`src/rtl/alu_cmd_sequencer_if.sv`:
```
`default_nettype none
// ============================================================================
//  Module      : alu_cmd_sequencer_if
//  Description : Bundle of the command, ALU issue and response channels of
//                the ALU command sequencer.
//                  cmd_* : execute dispatch -> sequencer (valid/ready)
//                  alu_* : sequencer <-> ALU (start pulse, operands, result)
//                  rsp_* : sequencer -> consumer (valid/ready, tag, status)
//                master : the sequencer's view (drives cmd_ready, alu_start,
//                         alu operands and the response channel).
//                slave  : the surrounding system's view (dispatch, ALU,
//                         response consumer).
//  Revision    : 1.0 - initial release
// ============================================================================
interface alu_cmd_sequencer_if #(
    parameter int WIDTH = 32
);
    logic             cmd_valid;
    logic             cmd_ready;
    logic [4:0]       cmd_op;
    logic [WIDTH-1:0] cmd_a;
    logic [WIDTH-1:0] cmd_b;
    logic             cmd_rs1_signed;
    logic             cmd_rs2_signed;
    logic [3:0]       cmd_tag;

    logic             alu_start;
    logic [4:0]       alu_op;
    logic [WIDTH-1:0] alu_a;
    logic [WIDTH-1:0] alu_b;
    logic             alu_rs1_signed;
    logic             alu_rs2_signed;
    logic             alu_valid;
    logic             alu_error;
    logic [WIDTH-1:0] alu_result;

    logic             rsp_valid;
    logic             rsp_ready;
    logic [WIDTH-1:0] rsp_result;
    logic [3:0]       rsp_tag;
    logic [1:0]       rsp_status;

    modport master (
        input  cmd_valid, cmd_op, cmd_a, cmd_b, cmd_rs1_signed, cmd_rs2_signed, cmd_tag,
        output cmd_ready,
        output alu_start, alu_op, alu_a, alu_b, alu_rs1_signed, alu_rs2_signed,
        input  alu_valid, alu_error, alu_result,
        output rsp_valid, rsp_result, rsp_tag, rsp_status,
        input  rsp_ready
    );

    modport slave (
        output cmd_valid, cmd_op, cmd_a, cmd_b, cmd_rs1_signed, cmd_rs2_signed, cmd_tag,
        input  cmd_ready,
        input  alu_start, alu_op, alu_a, alu_b, alu_rs1_signed, alu_rs2_signed,
        output alu_valid, alu_error, alu_result,
        input  rsp_valid, rsp_result, rsp_tag, rsp_status,
        output rsp_ready
    );
endinterface
`default_nettype wire

```
`src/rtl/alu_cmd_sequencer.sv`:
```
`default_nettype none
// ============================================================================
//  Module      : alu_cmd_sequencer
//  Description : Command front-end for the integer/IEEE-754 ALU. Buffers
//                requests in a DEPTH-entry FIFO, issues one at a time with a
//                single-cycle alu_start, waits a fixed latency (simple ops) or
//                for alu_valid / timeout (multicycle ops), and returns a
//                tagged result with status on a valid/ready channel.
//  Ports       : clk  - clock
//                rst  - synchronous active-high reset
//                bus  - alu_cmd_sequencer_if.master (cmd/alu/rsp channels)
//  Status      : 00 ok, 01 ALU error, 10 timeout
//  Revision    : 1.0 - initial release
// ============================================================================
module alu_cmd_sequencer #(
    parameter int WIDTH      = 32,
    parameter int DEPTH      = 4,
    parameter int LAT_SIMPLE = 2,
    parameter int TIMEOUT    = 255
) (
    input  wire logic              clk,
    input  wire logic              rst,
    alu_cmd_sequencer_if.master    bus
);

    localparam int c_PTR_W   = $clog2(DEPTH);
    localparam int c_ENT_W   = 5 + 2 * WIDTH + 2 + 4;
    localparam int c_CNT_MAX = (LAT_SIMPLE > TIMEOUT) ? LAT_SIMPLE : TIMEOUT;
    localparam int c_WCNT_W  = $clog2(c_CNT_MAX + 1);

    localparam logic [c_PTR_W:0]    c_FULL     = (c_PTR_W + 1)'(DEPTH);
    localparam logic [c_PTR_W:0]    c_CNT_ONE  = (c_PTR_W + 1)'(1);
    localparam logic [c_WCNT_W-1:0] c_LAT_LAST = c_WCNT_W'(LAT_SIMPLE - 1);
    localparam logic [c_WCNT_W-1:0] c_TO_LAST  = c_WCNT_W'(TIMEOUT - 1);
    localparam logic [c_WCNT_W-1:0] c_WCNT_ONE = c_WCNT_W'(1);

    typedef enum logic [1:0] {
        S_IDLE  = 2'd0,
        S_ISSUE = 2'd1,
        S_WAIT  = 2'd2,
        S_RESP  = 2'd3
    } state_t;

    // ---------------------------------------------------------------- FIFO
    logic [c_ENT_W-1:0] r_mem [DEPTH];
    logic [c_PTR_W-1:0] r_wr_ptr;
    logic [c_PTR_W-1:0] r_rd_ptr;
    logic [c_PTR_W:0]   r_count;
    logic [c_PTR_W:0]   w_count_nxt;
    logic               r_cmd_ready;
    logic               w_push;
    logic               w_pop;

    logic [4:0]         w_h_op;
    logic [WIDTH-1:0]   w_h_a;
    logic [WIDTH-1:0]   w_h_b;
    logic               w_h_s1;
    logic               w_h_s2;
    logic [3:0]         w_h_tag;

    assign w_push        = bus.cmd_valid && r_cmd_ready;
    assign bus.cmd_ready = r_cmd_ready;
    assign {w_h_op, w_h_a, w_h_b, w_h_s1, w_h_s2, w_h_tag} = r_mem[r_rd_ptr];

    always_comb begin
        w_count_nxt = r_count;
        case ({w_push, w_pop})
            2'b10:   w_count_nxt = r_count + c_CNT_ONE;
            2'b01:   w_count_nxt = r_count - c_CNT_ONE;
            default: w_count_nxt = r_count;
        endcase
    end

    always_ff @(posedge clk) begin
        if (w_push) begin
            r_mem[r_wr_ptr] <= {bus.cmd_op, bus.cmd_a, bus.cmd_b,
                                bus.cmd_rs1_signed, bus.cmd_rs2_signed, bus.cmd_tag};
        end
    end

    // Ready is registered from the next count, so it tracks !full of the
    // registered count and is held low for the cycle after any reset edge.
    always_ff @(posedge clk) begin
        if (rst) begin
            r_wr_ptr    <= '0;
            r_rd_ptr    <= '0;
            r_count     <= '0;
            r_cmd_ready <= 1'b0;
        end else begin
            if (w_push) r_wr_ptr <= r_wr_ptr + 1'b1;
            if (w_pop)  r_rd_ptr <= r_rd_ptr + 1'b1;
            r_count     <= w_count_nxt;
            r_cmd_ready <= (w_count_nxt != c_FULL);
        end
    end

    // ------------------------------------------------------- issue registers
    logic [4:0]         r_op;
    logic [WIDTH-1:0]   r_a;
    logic [WIDTH-1:0]   r_b;
    logic               r_s1;
    logic               r_s2;
    logic [3:0]         r_tag;

    always_ff @(posedge clk) begin
        if (rst) begin
            r_op  <= '0;
            r_a   <= '0;
            r_b   <= '0;
            r_s1  <= 1'b0;
            r_s2  <= 1'b0;
            r_tag <= '0;
        end else if (w_pop) begin
            r_op  <= w_h_op;
            r_a   <= w_h_a;
            r_b   <= w_h_b;
            r_s1  <= w_h_s1;
            r_s2  <= w_h_s2;
            r_tag <= w_h_tag;
        end
    end

    assign bus.alu_op         = r_op;
    assign bus.alu_a          = r_a;
    assign bus.alu_b          = r_b;
    assign bus.alu_rs1_signed = r_s1;
    assign bus.alu_rs2_signed = r_s2;

    // MAC with both operands zero is the accumulator clear, a one-cycle op.
    logic w_multi;
    always_comb begin
        w_multi = 1'b0;
        case (r_op)
            5'd8, 5'd9, 5'd10, 5'd11: w_multi = 1'b1;
            5'd14:                    w_multi = (r_a != '0) || (r_b != '0);
            default:                  w_multi = 1'b0;
        endcase
    end

    // ------------------------------------------------------------------- FSM
    state_t              r_state;
    state_t              w_state_nxt;
    logic [c_WCNT_W-1:0] r_wcnt;
    logic                r_err_seen;
    logic                w_capture;
    logic [WIDTH-1:0]    w_cap_result;
    logic [1:0]          w_cap_status;

    always_ff @(posedge clk) begin
        if (rst) r_state <= S_IDLE;
        else     r_state <= w_state_nxt;
    end

    always_comb begin
        w_state_nxt  = r_state;
        w_pop        = 1'b0;
        w_capture    = 1'b0;
        w_cap_result = '0;
        w_cap_status = 2'b00;
        case (r_state)
            S_IDLE: begin
                if (r_count != '0) begin
                    w_pop       = 1'b1;
                    w_state_nxt = S_ISSUE;
                end
            end
            S_ISSUE: w_state_nxt = S_WAIT;
            S_WAIT: begin
                if (!w_multi) begin
                    if (r_wcnt == c_LAT_LAST) begin
                        w_capture    = 1'b1;
                        w_cap_result = bus.alu_result;
                    end
                end else if (bus.alu_valid) begin
                    // A completion beats a timeout landing in the same cycle.
                    w_capture    = 1'b1;
                    w_cap_result = bus.alu_result;
                    w_cap_status = (bus.alu_error || r_err_seen) ? 2'b01 : 2'b00;
                end else if (r_wcnt == c_TO_LAST) begin
                    w_capture    = 1'b1;
                    w_cap_status = 2'b10;
                end
                if (w_capture) w_state_nxt = S_RESP;
            end
            S_RESP: begin
                if (bus.rsp_ready) w_state_nxt = S_IDLE;
            end
            default: w_state_nxt = S_IDLE;
        endcase
    end

    // Wait counter never wraps: WAIT is left at LAT_SIMPLE-1 or TIMEOUT-1.
    always_ff @(posedge clk) begin
        if (rst) begin
            r_wcnt     <= '0;
            r_err_seen <= 1'b0;
        end else begin
            if (r_state == S_ISSUE)     r_wcnt <= '0;
            else if (r_state == S_WAIT) r_wcnt <= r_wcnt + c_WCNT_ONE;

            if (w_pop) begin
                r_err_seen <= 1'b0;
            end else if (((r_state == S_ISSUE) || (r_state == S_WAIT)) && bus.alu_error) begin
                r_err_seen <= 1'b1;
            end
        end
    end

    // ------------------------------------------------------------- response
    logic [WIDTH-1:0] r_rsp_result;
    logic [3:0]       r_rsp_tag;
    logic [1:0]       r_rsp_status;

    always_ff @(posedge clk) begin
        if (rst) begin
            r_rsp_result <= '0;
            r_rsp_tag    <= '0;
            r_rsp_status <= 2'b00;
        end else if (w_capture) begin
            r_rsp_result <= w_cap_result;
            r_rsp_tag    <= r_tag;
            r_rsp_status <= w_cap_status;
        end
    end

    assign bus.alu_start  = (r_state == S_ISSUE);
    assign bus.rsp_valid  = (r_state == S_RESP);
    assign bus.rsp_result = r_rsp_result;
    assign bus.rsp_tag    = r_rsp_tag;
    assign bus.rsp_status = r_rsp_status;

endmodule
`default_nettype wire

```
`src/flat_wrapper.sv`:
```
// flat-port wrapper written by rule: the top's interface ports become plain ports
module alu_cmd_sequencer_flat 
#(
    parameter int WIDTH      = 32,
    parameter int DEPTH      = 4,
    parameter int LAT_SIMPLE = 2,
    parameter int TIMEOUT    = 255
)
  (clk, rst, bus_cmd_valid, bus_cmd_op, bus_cmd_a, bus_cmd_b, bus_cmd_rs1_signed, bus_cmd_rs2_signed, bus_cmd_tag, bus_cmd_ready, bus_alu_start, bus_alu_op, bus_alu_a, bus_alu_b, bus_alu_rs1_signed, bus_alu_rs2_signed, bus_alu_valid, bus_alu_error, bus_alu_result, bus_rsp_valid, bus_rsp_result, bus_rsp_tag, bus_rsp_status, bus_rsp_ready);
  alu_cmd_sequencer_if #(.WIDTH(WIDTH)) bus_i ();
  input  wire logic clk;
  input  wire logic rst;
  input wire logic [$bits(bus_i.cmd_valid)-1:0] bus_cmd_valid;
  input wire logic [$bits(bus_i.cmd_op)-1:0] bus_cmd_op;
  input wire logic [$bits(bus_i.cmd_a)-1:0] bus_cmd_a;
  input wire logic [$bits(bus_i.cmd_b)-1:0] bus_cmd_b;
  input wire logic [$bits(bus_i.cmd_rs1_signed)-1:0] bus_cmd_rs1_signed;
  input wire logic [$bits(bus_i.cmd_rs2_signed)-1:0] bus_cmd_rs2_signed;
  input wire logic [$bits(bus_i.cmd_tag)-1:0] bus_cmd_tag;
  output wire logic [$bits(bus_i.cmd_ready)-1:0] bus_cmd_ready;
  output wire logic [$bits(bus_i.alu_start)-1:0] bus_alu_start;
  output wire logic [$bits(bus_i.alu_op)-1:0] bus_alu_op;
  output wire logic [$bits(bus_i.alu_a)-1:0] bus_alu_a;
  output wire logic [$bits(bus_i.alu_b)-1:0] bus_alu_b;
  output wire logic [$bits(bus_i.alu_rs1_signed)-1:0] bus_alu_rs1_signed;
  output wire logic [$bits(bus_i.alu_rs2_signed)-1:0] bus_alu_rs2_signed;
  input wire logic [$bits(bus_i.alu_valid)-1:0] bus_alu_valid;
  input wire logic [$bits(bus_i.alu_error)-1:0] bus_alu_error;
  input wire logic [$bits(bus_i.alu_result)-1:0] bus_alu_result;
  output wire logic [$bits(bus_i.rsp_valid)-1:0] bus_rsp_valid;
  output wire logic [$bits(bus_i.rsp_result)-1:0] bus_rsp_result;
  output wire logic [$bits(bus_i.rsp_tag)-1:0] bus_rsp_tag;
  output wire logic [$bits(bus_i.rsp_status)-1:0] bus_rsp_status;
  input wire logic [$bits(bus_i.rsp_ready)-1:0] bus_rsp_ready;
  assign bus_i.cmd_valid = bus_cmd_valid;
  assign bus_i.cmd_op = bus_cmd_op;
  assign bus_i.cmd_a = bus_cmd_a;
  assign bus_i.cmd_b = bus_cmd_b;
  assign bus_i.cmd_rs1_signed = bus_cmd_rs1_signed;
  assign bus_i.cmd_rs2_signed = bus_cmd_rs2_signed;
  assign bus_i.cmd_tag = bus_cmd_tag;
  assign bus_cmd_ready = bus_i.cmd_ready;
  assign bus_alu_start = bus_i.alu_start;
  assign bus_alu_op = bus_i.alu_op;
  assign bus_alu_a = bus_i.alu_a;
  assign bus_alu_b = bus_i.alu_b;
  assign bus_alu_rs1_signed = bus_i.alu_rs1_signed;
  assign bus_alu_rs2_signed = bus_i.alu_rs2_signed;
  assign bus_i.alu_valid = bus_alu_valid;
  assign bus_i.alu_error = bus_alu_error;
  assign bus_i.alu_result = bus_alu_result;
  assign bus_rsp_valid = bus_i.rsp_valid;
  assign bus_rsp_result = bus_i.rsp_result;
  assign bus_rsp_tag = bus_i.rsp_tag;
  assign bus_rsp_status = bus_i.rsp_status;
  assign bus_i.rsp_ready = bus_rsp_ready;
  alu_cmd_sequencer #(.WIDTH(WIDTH), .DEPTH(DEPTH), .LAT_SIMPLE(LAT_SIMPLE), .TIMEOUT(TIMEOUT)) u_core (.clk(clk), .rst(rst), .bus(bus_i));
endmodule
```
`config.mk`:
```
export PLATFORM = asap7
export DESIGN_NAME = alu_cmd_sequencer_flat
export DESIGN_NICKNAME = d
export VERILOG_FILES = /design/src/rtl/alu_cmd_sequencer_if.sv /design/src/rtl/alu_cmd_sequencer.sv /design/src/flat_wrapper.sv
export SDC_FILE = /design/constraint.sdc
export NUM_CORES = 1
export LEC_CHECK = 0
export BUFFER_PORTS_ARGS = -buffer_cell BUFx2_ASAP7_75t_R
export CAP_MARGIN = 20
export CORE_ASPECT_RATIO = 0.9
export CORE_MARGIN = 1.2
export CORE_UTILIZATION = 55
export CORNER = TC
export CTS_CLUSTER_SIZE = 28
export DETAILED_ROUTE_END_ITERATION = 10
export HOLD_SLACK_MARGIN = 10.0
export PLACE_DENSITY_LB_ADDON = 0.05
export SETUP_SLACK_MARGIN = 5.0
export SYNTH_ARGS = -nofsm -noshare
export SYNTH_HDL_FRONTEND = slang
export SYNTH_SLANG_ARGS = --single-unit
```
`constraint.sdc`:
```
# times in ps, capacitances in fF
create_clock -name clk -period 440 [get_ports clk]
set_input_delay 44 -clock clk [delete_from_list [all_inputs] [get_ports clk]]
set_output_delay 44 -clock clk [all_outputs]
set_load 5 [all_outputs]
```
Word level (Yosys, flattened, before mapping):

Memory sizes are Yosys's and may differ from the RTL's. A register that Yosys moved wholly into a read port is not among the register bits.
Cells that the tools add are included.

* register bits after elaboration: 57
* RAM bits: 300
* input bits: 113
* output and inout bits: 112
* logic and storage cells: 70
* memories kept: 1

* add/subtract/negate cells: 5
* equal/unequal tests: 16
* multiplexer cells: 25
* reductions and logical operators: 13

Memories
* u_core.r_mem: words 4, bits a word 75, rd ports 1, clocked after Yosys merged registers in 1, wr ports 1, RTL line alu_cmd_sequencer.sv:45 `logic [c_ENT_W-1:0] r_mem [DEPTH];`

Operators by type and width (number)
* 32-bit two-way mux: 4
* 32-bit nonzero test: 2
* 5-bit by 4-bit == test with 1-bit output (second input constant): 5
* 2-bit two-way mux: 7
* 1-bit two-way mux: 11
* 8-bit by 1-bit adder with 8-bit output (second input constant): 1
* 8-bit by 1-bit == test with 1-bit output (second input constant): 1
* 8-bit == test (second input constant): 1
* 2-bit case mux with 4 select lines: 1
* 2-bit == test (second input constant): 3
* 3-bit case mux with 2 select lines: 1
* 2-bit by 1-bit adder with 2-bit output (second input constant): 2
* 2-bit by 1-bit == test with 1-bit output (second input constant): 2
* 2-bit by 1-bit != test with 1-bit output (second input constant): 2
* 2-bit OR reduction: 2
* 4-bit OR reduction: 1
* 3-bit by 1-bit adder with 3-bit output (second input constant): 1
* 1-bit logical OR: 3
* 3-bit != test (second input constant): 1
* 3-bit AND reduction: 1
* 3-bit nonzero test: 1
* 3-bit by 1-bit subtractor with 3-bit output (second input constant): 1
* 1-bit logical AND: 2
* 2-bit zero test: 1
* other kinds (2): 2

Longest topological paths before layout:

Gate-level depths: netlist of the first run.

* word-level depth: 7
* gate-level depth with buffers: 8
* gate-level depth less buffers: 7

Worst setup path after synthesis of the first run:

OpenSTA, ideal clock, no wires.

* path type: flip-flop to flip-flop
* start: register u_core.r_b[27] (netlist: u_core.bus.alu_b[27]) (read register of u_core.r_mem)
* end: register u_core.r_state[0]
* setup time: 20.6 ps
* data arrival time: 302.5 ps
* required time: 419.4 ps
* setup slack: 116.9 ps
* stages on the path, launching flop included: 9
* clock period less this slack: 323.1 ps
* path through: DFFHQNx1 AND4x1 AND5x1 AND5x2 AND4x1 NOR3x1 BUFx6f OA211x2 NOR2x1

* word-level cells in the longest chain between the ends: 7

Ends and longest elaborated chain
* start: declaration: RTL line alu_cmd_sequencer.sv:100 `logic [WIDTH-1:0] r_b;`
* 32-bit nonzero test: RTL line alu_cmd_sequencer.sv:135 `5'd14: w_multi = (r_a != '0) || (r_b != '0);`
* 1-bit logical OR: RTL line alu_cmd_sequencer.sv:135
* 1-bit case mux with 2 select lines: RTL line alu_cmd_sequencer.sv:133 `case (r_op)`
* 1-bit two-way mux: RTL line alu_cmd_sequencer.sv:169 `if (!w_multi) begin`
* 1-bit two-way mux: RTL line alu_cmd_sequencer.sv:160 `case (r_state)`
* 2-bit != test (no source line)
* 3-bit AND reduction (no source line)
* end signal: assignment: RTL line alu_cmd_sequencer.sv:151 `else r_state <= w_state_nxt;`
* end: declaration: RTL line alu_cmd_sequencer.sv:141 `state_t r_state;`

No other way between the ends. The select of a mux whose other input is x is not followed.
A chain may end at the register's enable or synchronous reset.

Worst setup path in the final report of the first run:

* start: register u_core.r_a[17] (netlist: u_core.bus.alu_a[17]) (read register of u_core.r_mem)
* end: register u_core.r_rsp_result[22] (netlist: u_core.bus.rsp_result[22])

* word-level cells in the longest chain between the ends: 6
* elaborated cells on any way between the ends: 8

Ends and longest elaborated chain
* start: declaration: RTL line alu_cmd_sequencer.sv:99 `logic [WIDTH-1:0] r_a;`
* 32-bit nonzero test *: RTL line alu_cmd_sequencer.sv:135
* 1-bit logical OR *: RTL line alu_cmd_sequencer.sv:135
* 1-bit case mux with 2 select lines *: RTL line alu_cmd_sequencer.sv:133
* 1-bit two-way mux: RTL line alu_cmd_sequencer.sv:169
* 1-bit two-way mux (2 in series): RTL line alu_cmd_sequencer.sv:160
* end signal: assignment: RTL line alu_cmd_sequencer.sv:220 `r_rsp_result <= w_cap_result;`
* end: declaration: RTL line alu_cmd_sequencer.sv:210 `logic [WIDTH-1:0] r_rsp_result;`

Mark *: on every way between the ends. The rest lies on a longest branch, timed or not. The select of a mux whose other input is x is not followed.

==> results of run 1 <==
==> layer usage <==
layer  share of wire, %  GRT usage, %
M7                    0             0
M6                    0             0
M5                  3.1          2.17
M4                  7.9          1.99
M3                   48          24.6
M2                   41          28.9
==> state kept, by name, summed over array words and instances (netlist names), 4 cells and up <==
signal,flops
u_core.bus.alu_a,32
u_core.bus.rsp_tag,4
u_core.bus.alu_b,32
u_core.r_wcnt,8
u_core.r_mem,300
u_core.r_tag,4
u_core.bus.rsp_result,32
u_core.bus.alu_op,5
==> placed cells by master (no fill, tap or decap), types with 2 or more instances in the layout <==
master / n
OR4x1: 3
BUFx3: 15
OA21x2: 47
INVx3: 4
XNOR2x2: 6
AND2x2: 27
AO21x1: 357
NOR2x1: 309
AND4x1: 50
BUFx2: 632
BUFx8: 3
BUFx6f: 12
NAND2x1: 185
OR2x2: 5
OA211x2: 148
AND5x1: 10
OR3x1: 52
AND3x1: 13
BUFx10: 8
INVx1: 232
XOR2x2: 2
AO32x1: 33
AOI21x1: 10
BUFx4f: 3
BUFx16f: 22
DFFHQNx1: 430
==> critical path, delay by kind of cell (launching register included) <==
kind / cells / cell delay (ps)
flip-flops: 1 / 55
AND/OR/NAND/NOR: 4 / 167
buffers and inverters: 1 / 21
AO/OA/AOI/OAI: 3 / 125
==> stage by stage <==
stage / hold slack [ps] / std cells / total power [mW]
after floorplan: 51.0 / 2082 / 4.26
after global placement: 52.6 / 2334 / 4.58
after global routing: 12.1 / 2782 / 5.77
after CTS: 10.0 / 2780 / 5.59
after detailed placement: 53.9 / 2334 / 4.60
final: 16.1 / 2782 / 5.59
==> cell usage after synthesis <==
| library cell | number |
|---|---|
| DFFHQNx1 | 432 |
| AO21x1 | 357 |
| AOI21x1 | 10 |
| OA21x2 | 47 |
| NAND2x1 | 185 |
| XNOR2x2 | 6 |
| AO32x1 | 33 |
| NOR2x1 | 309 |
| BUFx2 | 149 |
| OR2x2 | 5 |
| AND5x2 | 1 |
| OA211x2 | 148 |
| AND2x2 | 27 |
| OR3x1 | 52 |
| INVx1 | 235 |
| NOR3x1 | 1 |
| OR5x1 | 1 |
| BUFx6f | 1 |
| AND4x1 | 50 |
| AND3x1 | 13 |
| AOI211x1 | 1 |
| OR4x1 | 3 |
| AND5x1 | 10 |
| BUFx12f | 1 |
| BUFx3 | 3 |
| XOR2x2 | 2 |
==> cells by family after synthesis <==
kind of cell    count (synthesis)  share of synthesized area (%)
buf+inv                       389                           8.19
flops                         432                           47.3
xor+xnor                        8                          0.482
simple gates                  657                           22.1
compound gates                596                           22.0
==> power by group through the flow <==
stage | clock [mW] | sequential (mW) | combinational, mW
3_3_place_gp | 0 | 2.43 | 2.15
3_5_place_dp | 0 | 2.44 | 2.16
6_report | 0.877 | 2.39 | 2.31
5_1_grt | 0.916 | 2.42 | 2.43
2_1_floorplan | 0 | 2.40 | 1.86
4_1_cts | 0.885 | 2.40 | 2.31
==> cell type report <==
cell class	instances	area, um^2
Fill cell	2513	155
Sequential cell	432	126
Multi-Input combinational cell	1261	119
Timing Repair Buffer	659	49.5
Inverter	235	10.4
Clock buffer	37	9.61
Tap cell	152	4.43
Clock inverter	6	0.846
==> final timing paths <==
check	slack (ps)	from	end	cells after the start
setup / recovery	42	u_core.bus.alu_a[17]	u_core.bus.rsp_result[22]	8
hold / removal	16	bus_rsp_ready	u_core.r_state[1]	5
setup reg to reg	42	u_core.bus.alu_a[17]	u_core.bus.rsp_result[22]	8
hold reg to reg	53	u_core.bus.rsp_tag[3]	u_core.bus.rsp_tag[3]	1
==> repair_timing <==
item                      CTS  global route
resized for setup           0             0
hold buffers              403             2
hold endpoints to repair  345             2
==> reports/metrics.cfg, run 1 <==
[power_and_ir_drop]
power_switching_share_pct=33.7
total_net_switching_power_mw=1.88
static-leakage-power_nw=282
int_power_mw=3.70
powerDensity_nw_per_um2=17500
clock_power_share_pct=15.7
max-vdd-ir-drop_mv=7.24
p_comb_share_pct=41.4
power_frac_seq_pct=42.9

[global_routing]
grt_util_all_layers_pct=11.9
vias_in_the_first_global_route=18500
largest_net_degree_at_the_start_of_global_routing=152
grt_pass1_wl_um=9320
gr_ovfl_total=0

[drt]
m3WireLength_um=2880
dr_total_vias=19900
ant_nets=0
drt_drc_violations_left=0
detailedRoute.firstPassIterationCount=5
wl_m2_um=2440
routed-wl-m4_um=476
via_per_inst=7.17
drt_iter0_drc=414
routed_wirelength_um=5990
avgRoutedWirePerCell_um=2.15

[timing]
max_freq_mhz=2510
slew-limit-headroom_pct=7.45
final_critical_path_setup_slack_ps=42.0
report.final.setup_viol=0
setup_repair_after_global_routing_missed_its_margin=no
hold_viol=0
worst_clock_skew_ps=12.3
min_period_ps=398
final.period_utilization_pct=90.5
timing.final.max_slew_violations=0
tns_ps=0
worst-slew-pin-transition_ps=296

[clocking]
clkSlewWorstSetupHoldPaths_ps=18
clockBufferDepth=3
postCtsSetupBuffers=0
clock_insertion_delay_at_the_later_pin_of_the_skew_report_ps=97
cts_root_buffer=BUFx8
h-tree-depth=1
cts_sinks=432
cts_tree=built
number_of_cts_inserted_buffers=24

[cells_and_area]
diodes=0
design_area_um2=319
final_layout_size_suffix_gt1_share_pct=35.9
nNetsFinal=2726
layout-area-overhead-vs-synth_pct=19.9
postLayoutCoreUtil_pct=67.3

[synth]
synthDominantAreaCellType=DFFHQNx1
syn_nets=2195
synth_cells=2082
ys_seq_elements=432
synthDominantCellAreaShare_pct=47.3
seq_area_frac_synth_pct=47.3
post_synth_instance_area_um2=266
yosys_warnings=1
synth_cell_types=26
synth.top_cells.by_area=DFFHQNx1 47%, AO21x1 12%, NOR2x1 10%
avgSynthCellArea_um2=0.128

[placed_design]
pre_cts_ws_ps=71.5
finalWeightedCongestion=0.557
dpl.hpwl_um=3530
dpl_cell_area_um2=279
io_buffers=224

[floorplanning]
core_area_um2=474
ios=225
initial_utilization_pct=56.2
die_h_um=23.3
floorplan.die.width_um=25.6
num_rows=76
fp.dieArea_um2=596

[worst_setup_path]
critical_path.max_stage_delay_ps=63
timing.critical_path.to_type=flip-flop
critical_path.startpoint_type=flip-flop
worst_path_max_delay_cell=OA211x2
path_cells=AND4x1 -> AND5x1 -> AND4x1 -> AND4x1 -> AO21x1 -> OA211x2 -> AO32x1 -> BUFx2
critical_path.most_common_cell=AND4x1
critPathArrivalTime_ps=477
timing.setup.critical_path_class=reg2reg
crit_path_max_fanout=32
critPathRequiredTime_ps=519

[min_path]
class_of_the_most_critical_hold_timing_path=in2reg

[outcome]
result_of_the_run=finished, final reports clean

[run]
cap_violations=0

(Power assumes the default switching activity.)
==> run 2, diff against run 1 <==
- ABC_AREA: default -> 1
- BUFFER_PORTS_ARGS: -buffer_cell BUFx2_ASAP7_75t_R -> default
- DONT_BUFFER_PORTS: default -> 1
==> run 2 against run 1 <==
Via count shrank 0.84%. Final area up 1.1%. Sequential share of layout area down 0.41 points. Fmax fell by 0.11%. Sequential power shrank 2%. Clock power fell by 5.9%. Utilization decreased by 2.4 points. Non-clock buffer count decreased by 73. Die area rose by 3.5%. Flip-flop and latch count stayed put. Largest power group is now combinational cells.
==> reports/metrics.cfg, run 2 <==
[outcome]
result_of_the_run=finished, final reports clean

[floorplanning]
floorplan.die.width_um=26.0
core_area_um2=497
num_rows=78
die_h_um=23.7
initial_utilization_pct=55.7
fp.dieArea_um2=617
ios=225

[global_routing]
gr_ovfl_total=0
global_routing_m4_resource_utilization_pct=2.46
vias_in_the_first_global_route=18000
global_route.usage.m2_pct=26.8
grt_busiest_layer=M2
global_route.usage.m3_pct=23.3
largest_net_degree_at_the_start_of_global_routing=153
grt_pass1_wl_um=9240
grt_util_all_layers_pct=11.3

[cells_and_area]
layout.cells.most_common=AO21x1
registers.top_by_ff_count=u_core.r_mem
layout_common_cells=567 x AO21x1, 564 x BUFx2, 430 x DFFHQNx1, 353 x NOR2x1, 137 x INVx1
area_taken_by_flip_flops_and_latches_um2=126
design_area_um2=323
fillers=2604
layout-area-overhead-vs-synth_pct=16.7
flip_flop_count_of_the_largest_register_after_layout=300
nNetsFinal=2700
diodes=0
multi_input_comb_area_um2=132
final_layout_size_suffix_gt1_share_pct=29.5

[timing]
worst_clock_skew_ps=10.5
tns_ps=0
final.period_utilization_pct=90.6
hold_viol=0
max_freq_mhz=2510
report.final.setup_viol=0
slew-limit-headroom_pct=27.1
worst-slew-pin-transition_ps=233
timing.final.max_slew_violations=0
min_period_ps=398
setup_repair_after_global_routing_missed_its_margin=no

[synth]
post_synth_most_frequent_cells=567 x AO21x1, 432 x DFFHQNx1, 353 x NOR2x1
synth_ff_type=DFFHQNx1
ys_seq_elements=432
synth_cell_types=29
synth_async_sr_flop_share_pct=0
yosys_warnings=1
seq_area_frac_synth_pct=45.5
synthDominantCellAreaShare_pct=45.5
avgSynthCellArea_um2=0.129
post_synth_instance_area_um2=277
most_frequent_cell_after_synthesis=AO21x1
synth_cells=2138
synthDominantAreaCellType=DFFHQNx1
syn_nets=2251
synth.top_cells.by_area=DFFHQNx1 46%, AO21x1 18%, NOR2x1 11%

[placed_design]
finalWeightedCongestion=0.559
io_buffers=0
dpl.hpwl_um=3350
dpl_cell_area_um2=273

[clocking]
postCtsSetupBuffers=0
clockBufferDepth=3
cts_root_buffer=BUFx8
h-tree-depth=1
cts_tree=built
clkSlewWorstSetupHoldPaths_ps=17
number_of_cts_inserted_buffers=24
post_cts_hold_buffer_count=440
clock_insertion_delay_at_the_later_pin_of_the_skew_report_ps=97
cts_sinks=432

[power_and_ir_drop]
totalPowerFinal_mw=5.61
static-leakage-power_nw=277
max-vdd-ir-drop_mv=5.61
powerDensity_nw_per_um2=17400

[run]
cap_violations=0

[min_path]
class_of_the_most_critical_hold_timing_path=in2reg

[worst_setup_path]
critPathArrivalTime_ps=484
crit_path_max_fanout=17
timing.setup.critical_path_class=reg2reg
critPathRequiredTime_ps=526
timing.critical_path.to_type=flip-flop
critical_path.startpoint_type=flip-flop

[drt]
ant_nets=0
detailedRoute.firstPassIterationCount=4
routed_wirelength_um=5990
avgRoutedWirePerCell_um=2.17
drt_iter0_drc=353
drt_drc_violations_left=0
dr_total_vias=19800
via_per_inst=7.17

==> run 2: cell count changes after synthesis, moves of 15 or more <==
cell      change
AND2x2       +15
AND3x1       +70
AND4x1       -48
AO21x1      +210
AO32x1       -33
AOI211x1     +34
AOI21x1      +60
INVx1        -95
NAND2x1     -123
NOR2x1       +44
OA211x2     -143
OAI21x1      +77
OR3x1        -49
==> run 2: path summary, 6_finish.rpt <==
path | slack, ps | to | cells past startpoint | from
setup / recovery | 42 | u_core.bus.rsp_result[6] | 13 | u_core.bus.alu_a[4]
hold / removal | 10 | u_core.bus.alu_b[8] | 2 | rst
setup reg to reg | 42 | u_core.bus.rsp_result[6] | 13 | u_core.bus.alu_a[4]
hold reg to reg | 59 | u_core.bus.alu_op[1] | 1 | u_core.bus.alu_op[1]
==> run 2: cells by family after synthesis <==
family	Yosys count	share of synthesized area, %
AO/OA/AOI/OAI	823	29.2
XOR/XNOR	2	0.116
buffers and inverters	308	6.79
flip-flops	432	45.5
AND/OR/NAND/NOR	573	18.3
==> run 2: area by class of cell <==
type	count	share of cell area, %
multi-input combinational	1398	40.9
sequential	432	39.0
clock buffer	37	2.80
clock inverter	4	0.0994
inverter	145	2.01
tap	156	1.41
timing repair buffer	586	13.8
==> run 2: metrics by stage <==
stage	util, %	worst slack [ps]	instances	hold slack, ps
final	64.9	41.5	2758	10.4
after global routing	64.9	26.9	2758	10.1
after CTS	63.2	80.2	2638	-39.8
after detailed placement	54.8	92.2	2157	52.6
after global placement	54.8	96.6	2157	52.0
after floorplan	-	146	2138	52.2
==> run 2: power breakdown <==
| group | switching [mW] | internal (mW) |
|---|---|---|
| logic | 1.18 | 1.25 |
| clock network | 0.399 | 0.426 |
| registers | 0.333 | 2.02 |
==> run 2: critical path: stages (launching register included) <==
cell and delay, ps:
DFFHQNx1 62, NAND2x1 22, NOR2x1 15, NAND2x1 17
NOR2x1 20, NAND2x1 24, OAI21x1 24, NAND3x1 27
INVx2 49, BUFx6f 44, OAI21x1 17, BUFx2 25
AOI21x1 10, BUFx2 27
==> run 2: routing by layer <==
metal | wire [um] | up-vias
M1 | - | 7988
M2 | 2360 | 10600
M3 | 2910 | 977
M4 | 510 | 209
M5 | 201 | 0
M6 | 0 | 0
M7 | 0 | -
==> run 3, diff against run 2 <==
- CELL_PAD_IN_SITES_DETAIL_PLACEMENT: default -> 0
- CELL_PAD_IN_SITES_GLOBAL_PLACEMENT: default -> 2
- CORE_UTILIZATION: 55 -> 42
==> run 3 against run 2 <==
Clock power increased by 10%. Sequential share of layout area decreased by 0.81 points. Final cell count increased by 4.3%. Via count is 1.5% higher. Flip-flop and latch count stayed put. Clock-buffer cell count decreased by 1. Global-route usage down 1.8 points. First-iteration DRC count up 3.7%. Critical endpoint is now u_core.bus.rsp_result[26].
==> reports/metrics.cfg, run 3 (synthesis results as in run 2) <==
[outcome]
result_of_the_run=finished, final reports clean

[cells_and_area]
registers.top_by_ff_count=u_core.r_mem
diodes=0
layout-area-overhead-vs-synth_pct=19.1
layout_common_cells=597 x BUFx2, 567 x AO21x1, 430 x DFFHQNx1, 353 x NOR2x1, 137 x INVx1
design_area_um2=330
multi_input_comb_area_um2=132
fillers=3559
area_taken_by_flip_flops_and_latches_um2=126
layout.cells.most_common=BUFx2
final_cells=2876
flip_flop_count_of_the_largest_register_after_layout=300
nNetsFinal=2746
final_layout_size_suffix_gt1_share_pct=30.9
postLayoutCoreUtil_pct=50.8

[floorplanning]
core_area_um2=649
die_h_um=26.7
num_rows=89
ios=225
fp.dieArea_um2=788
floorplan.die.width_um=29.5
initial_utilization_pct=42.6

[worst_setup_path]
worst_path_max_delay_cell=DFFHQNx1
crit_path_max_fanout=14
critPathArrivalTime_ps=496
critPathRequiredTime_ps=531
critical_path.max_stage_delay_ps=62
critical_path.most_common_cell=NAND2x1
timing.setup.critical_path_class=reg2reg
critical_path.startpoint_type=flip-flop
timing.critical_path.to_type=flip-flop
crit_start=u_core.bus.alu_b[0]
critical_path.reg2reg.startpoint=u_core.bus.alu_b[0]
path_cells=NAND2x1 -> NOR2x1 -> NAND2x1 -> NOR2x1 -> NAND2x1 -> OAI21x1 -> NAND3x1 -> INVx2 -> BUFx3 -> OAI21x1 -> BUFx2 -> AOI21x1 -> BUFx2

[clocking]
h-tree-depth=1
clockBufferDepth=3
clkSlewWorstSetupHoldPaths_ps=17
cts_tree=built
cts_sinks=432
cts_root_buffer=BUFx8
number_of_cts_inserted_buffers=26
clock_insertion_delay_at_the_later_pin_of_the_skew_report_ps=103

[drt]
via_per_inst=6.98
drt_iter0_drc=366
routed_wirelength_um=6430
detailedRoute.firstPassIterationCount=4
drt_drc_violations_left=0
avgRoutedWirePerCell_um=2.24
ant_nets=0
dr_total_vias=20100

[placed_design]
pre_cts_ws_ps=87.8
io_buffers=0
dpl.hpwl_um=3710
dpl_cell_area_um2=275
dp_cells=2231
finalWeightedCongestion=0.544

[min_path]
class_of_the_most_critical_hold_timing_path=in2reg
worstHoldStart=bus_cmd_a[29]

[timing]
report.final.setup_viol=0
worst_clock_skew_ps=14.2
max_freq_mhz=2470
slew-limit-headroom_pct=14.2
setup_repair_after_global_routing_missed_its_margin=no
holdWs_ps=18.0
timing.final.max_slew_violations=0
final_critical_path_setup_slack_ps=35.2
hold_viol=0
final.period_utilization_pct=92.0
tns_ps=0
worst-slew-pin-transition_ps=274
min_period_ps=405

[run]
cap_violations=0

[global_routing]
grt_util_all_layers_pct=9.48
gr_ovfl_total=0
largest_net_degree_at_the_start_of_global_routing=102
vias_in_the_first_global_route=18500
grt_pass1_wl_um=9750

[power_and_ir_drop]
p_comb_share_pct=43.0
power_switching_share_pct=34.4
max-vdd-ir-drop_mv=7.82
clock_power_share_pct=15.9
power_frac_seq_pct=41.1
total_net_switching_power_mw=1.97
static-leakage-power_nw=284
powerDensity_nw_per_um2=17300
int_power_mw=3.75
totalPowerFinal_mw=5.72

-- run 3: path summary, 6_finish.rpt --
kind,endpoint,slack (ps),depth (start not counted)
max,u_core.bus.rsp_result[26],35,13
min,u_core.r_mem[2][67],18,5
max reg2reg,u_core.bus.rsp_result[26],35,13
min reg2reg,u_core.bus.alu_op[1],58,1
-- run 3: layout make-up --
cell class                 instances  area share [%]
sequential                       432            38.2
inverter                         145            1.97
multi-input combinational       1398            40.0
clock buffer                      36            2.87
timing repair buffer             630            14.4
clock inverter                    12           0.487
tap                              223            1.97
-- run 3: critical path: cells and delay by family, from the launching register on --
kind | cells | cell delay (ps)
simple gates | 6 | 134
buf+inv | 4 | 142
flops | 1 | 62
compound gates | 3 | 51
-- run 3: per-layer routing --
layer | part of all wire, % | up-vias | global-route usage, % | routed length, um
M7 | 0 | - | 0 | 0
M6 | 0 | 0 | 0 | 0
M5 | 3.0 | 2 | 1.82 | 194
M4 | 5.9 | 205 | 2.07 | 379
M3 | 48 | 720 | 19.5 | 3110
M2 | 43 | 11100 | 22.5 | 2740
M1 | - | 8085 | - | -
-- run 3: power groups by stage --
stage	registers (mW)	clock network [mW]	logic (mW)
floorplan	2.35	0	2.00
global placement	2.39	0	2.15
detailed placement	2.39	0	2.15
CTS	2.35	0.922	2.43
global route	2.38	0.957	2.59
finish	2.35	0.908	2.46
-- run 3: what timing repair did --
| action | 4_1_cts | 5_1_grt |
|---|---|---|
| setup buffers | 0 | 0 |
| setup endpoints to repair | 0 | 0 |
| endpoints found under the hold margin | 409 | 45 |
| hold buffers | 460 | 137 |
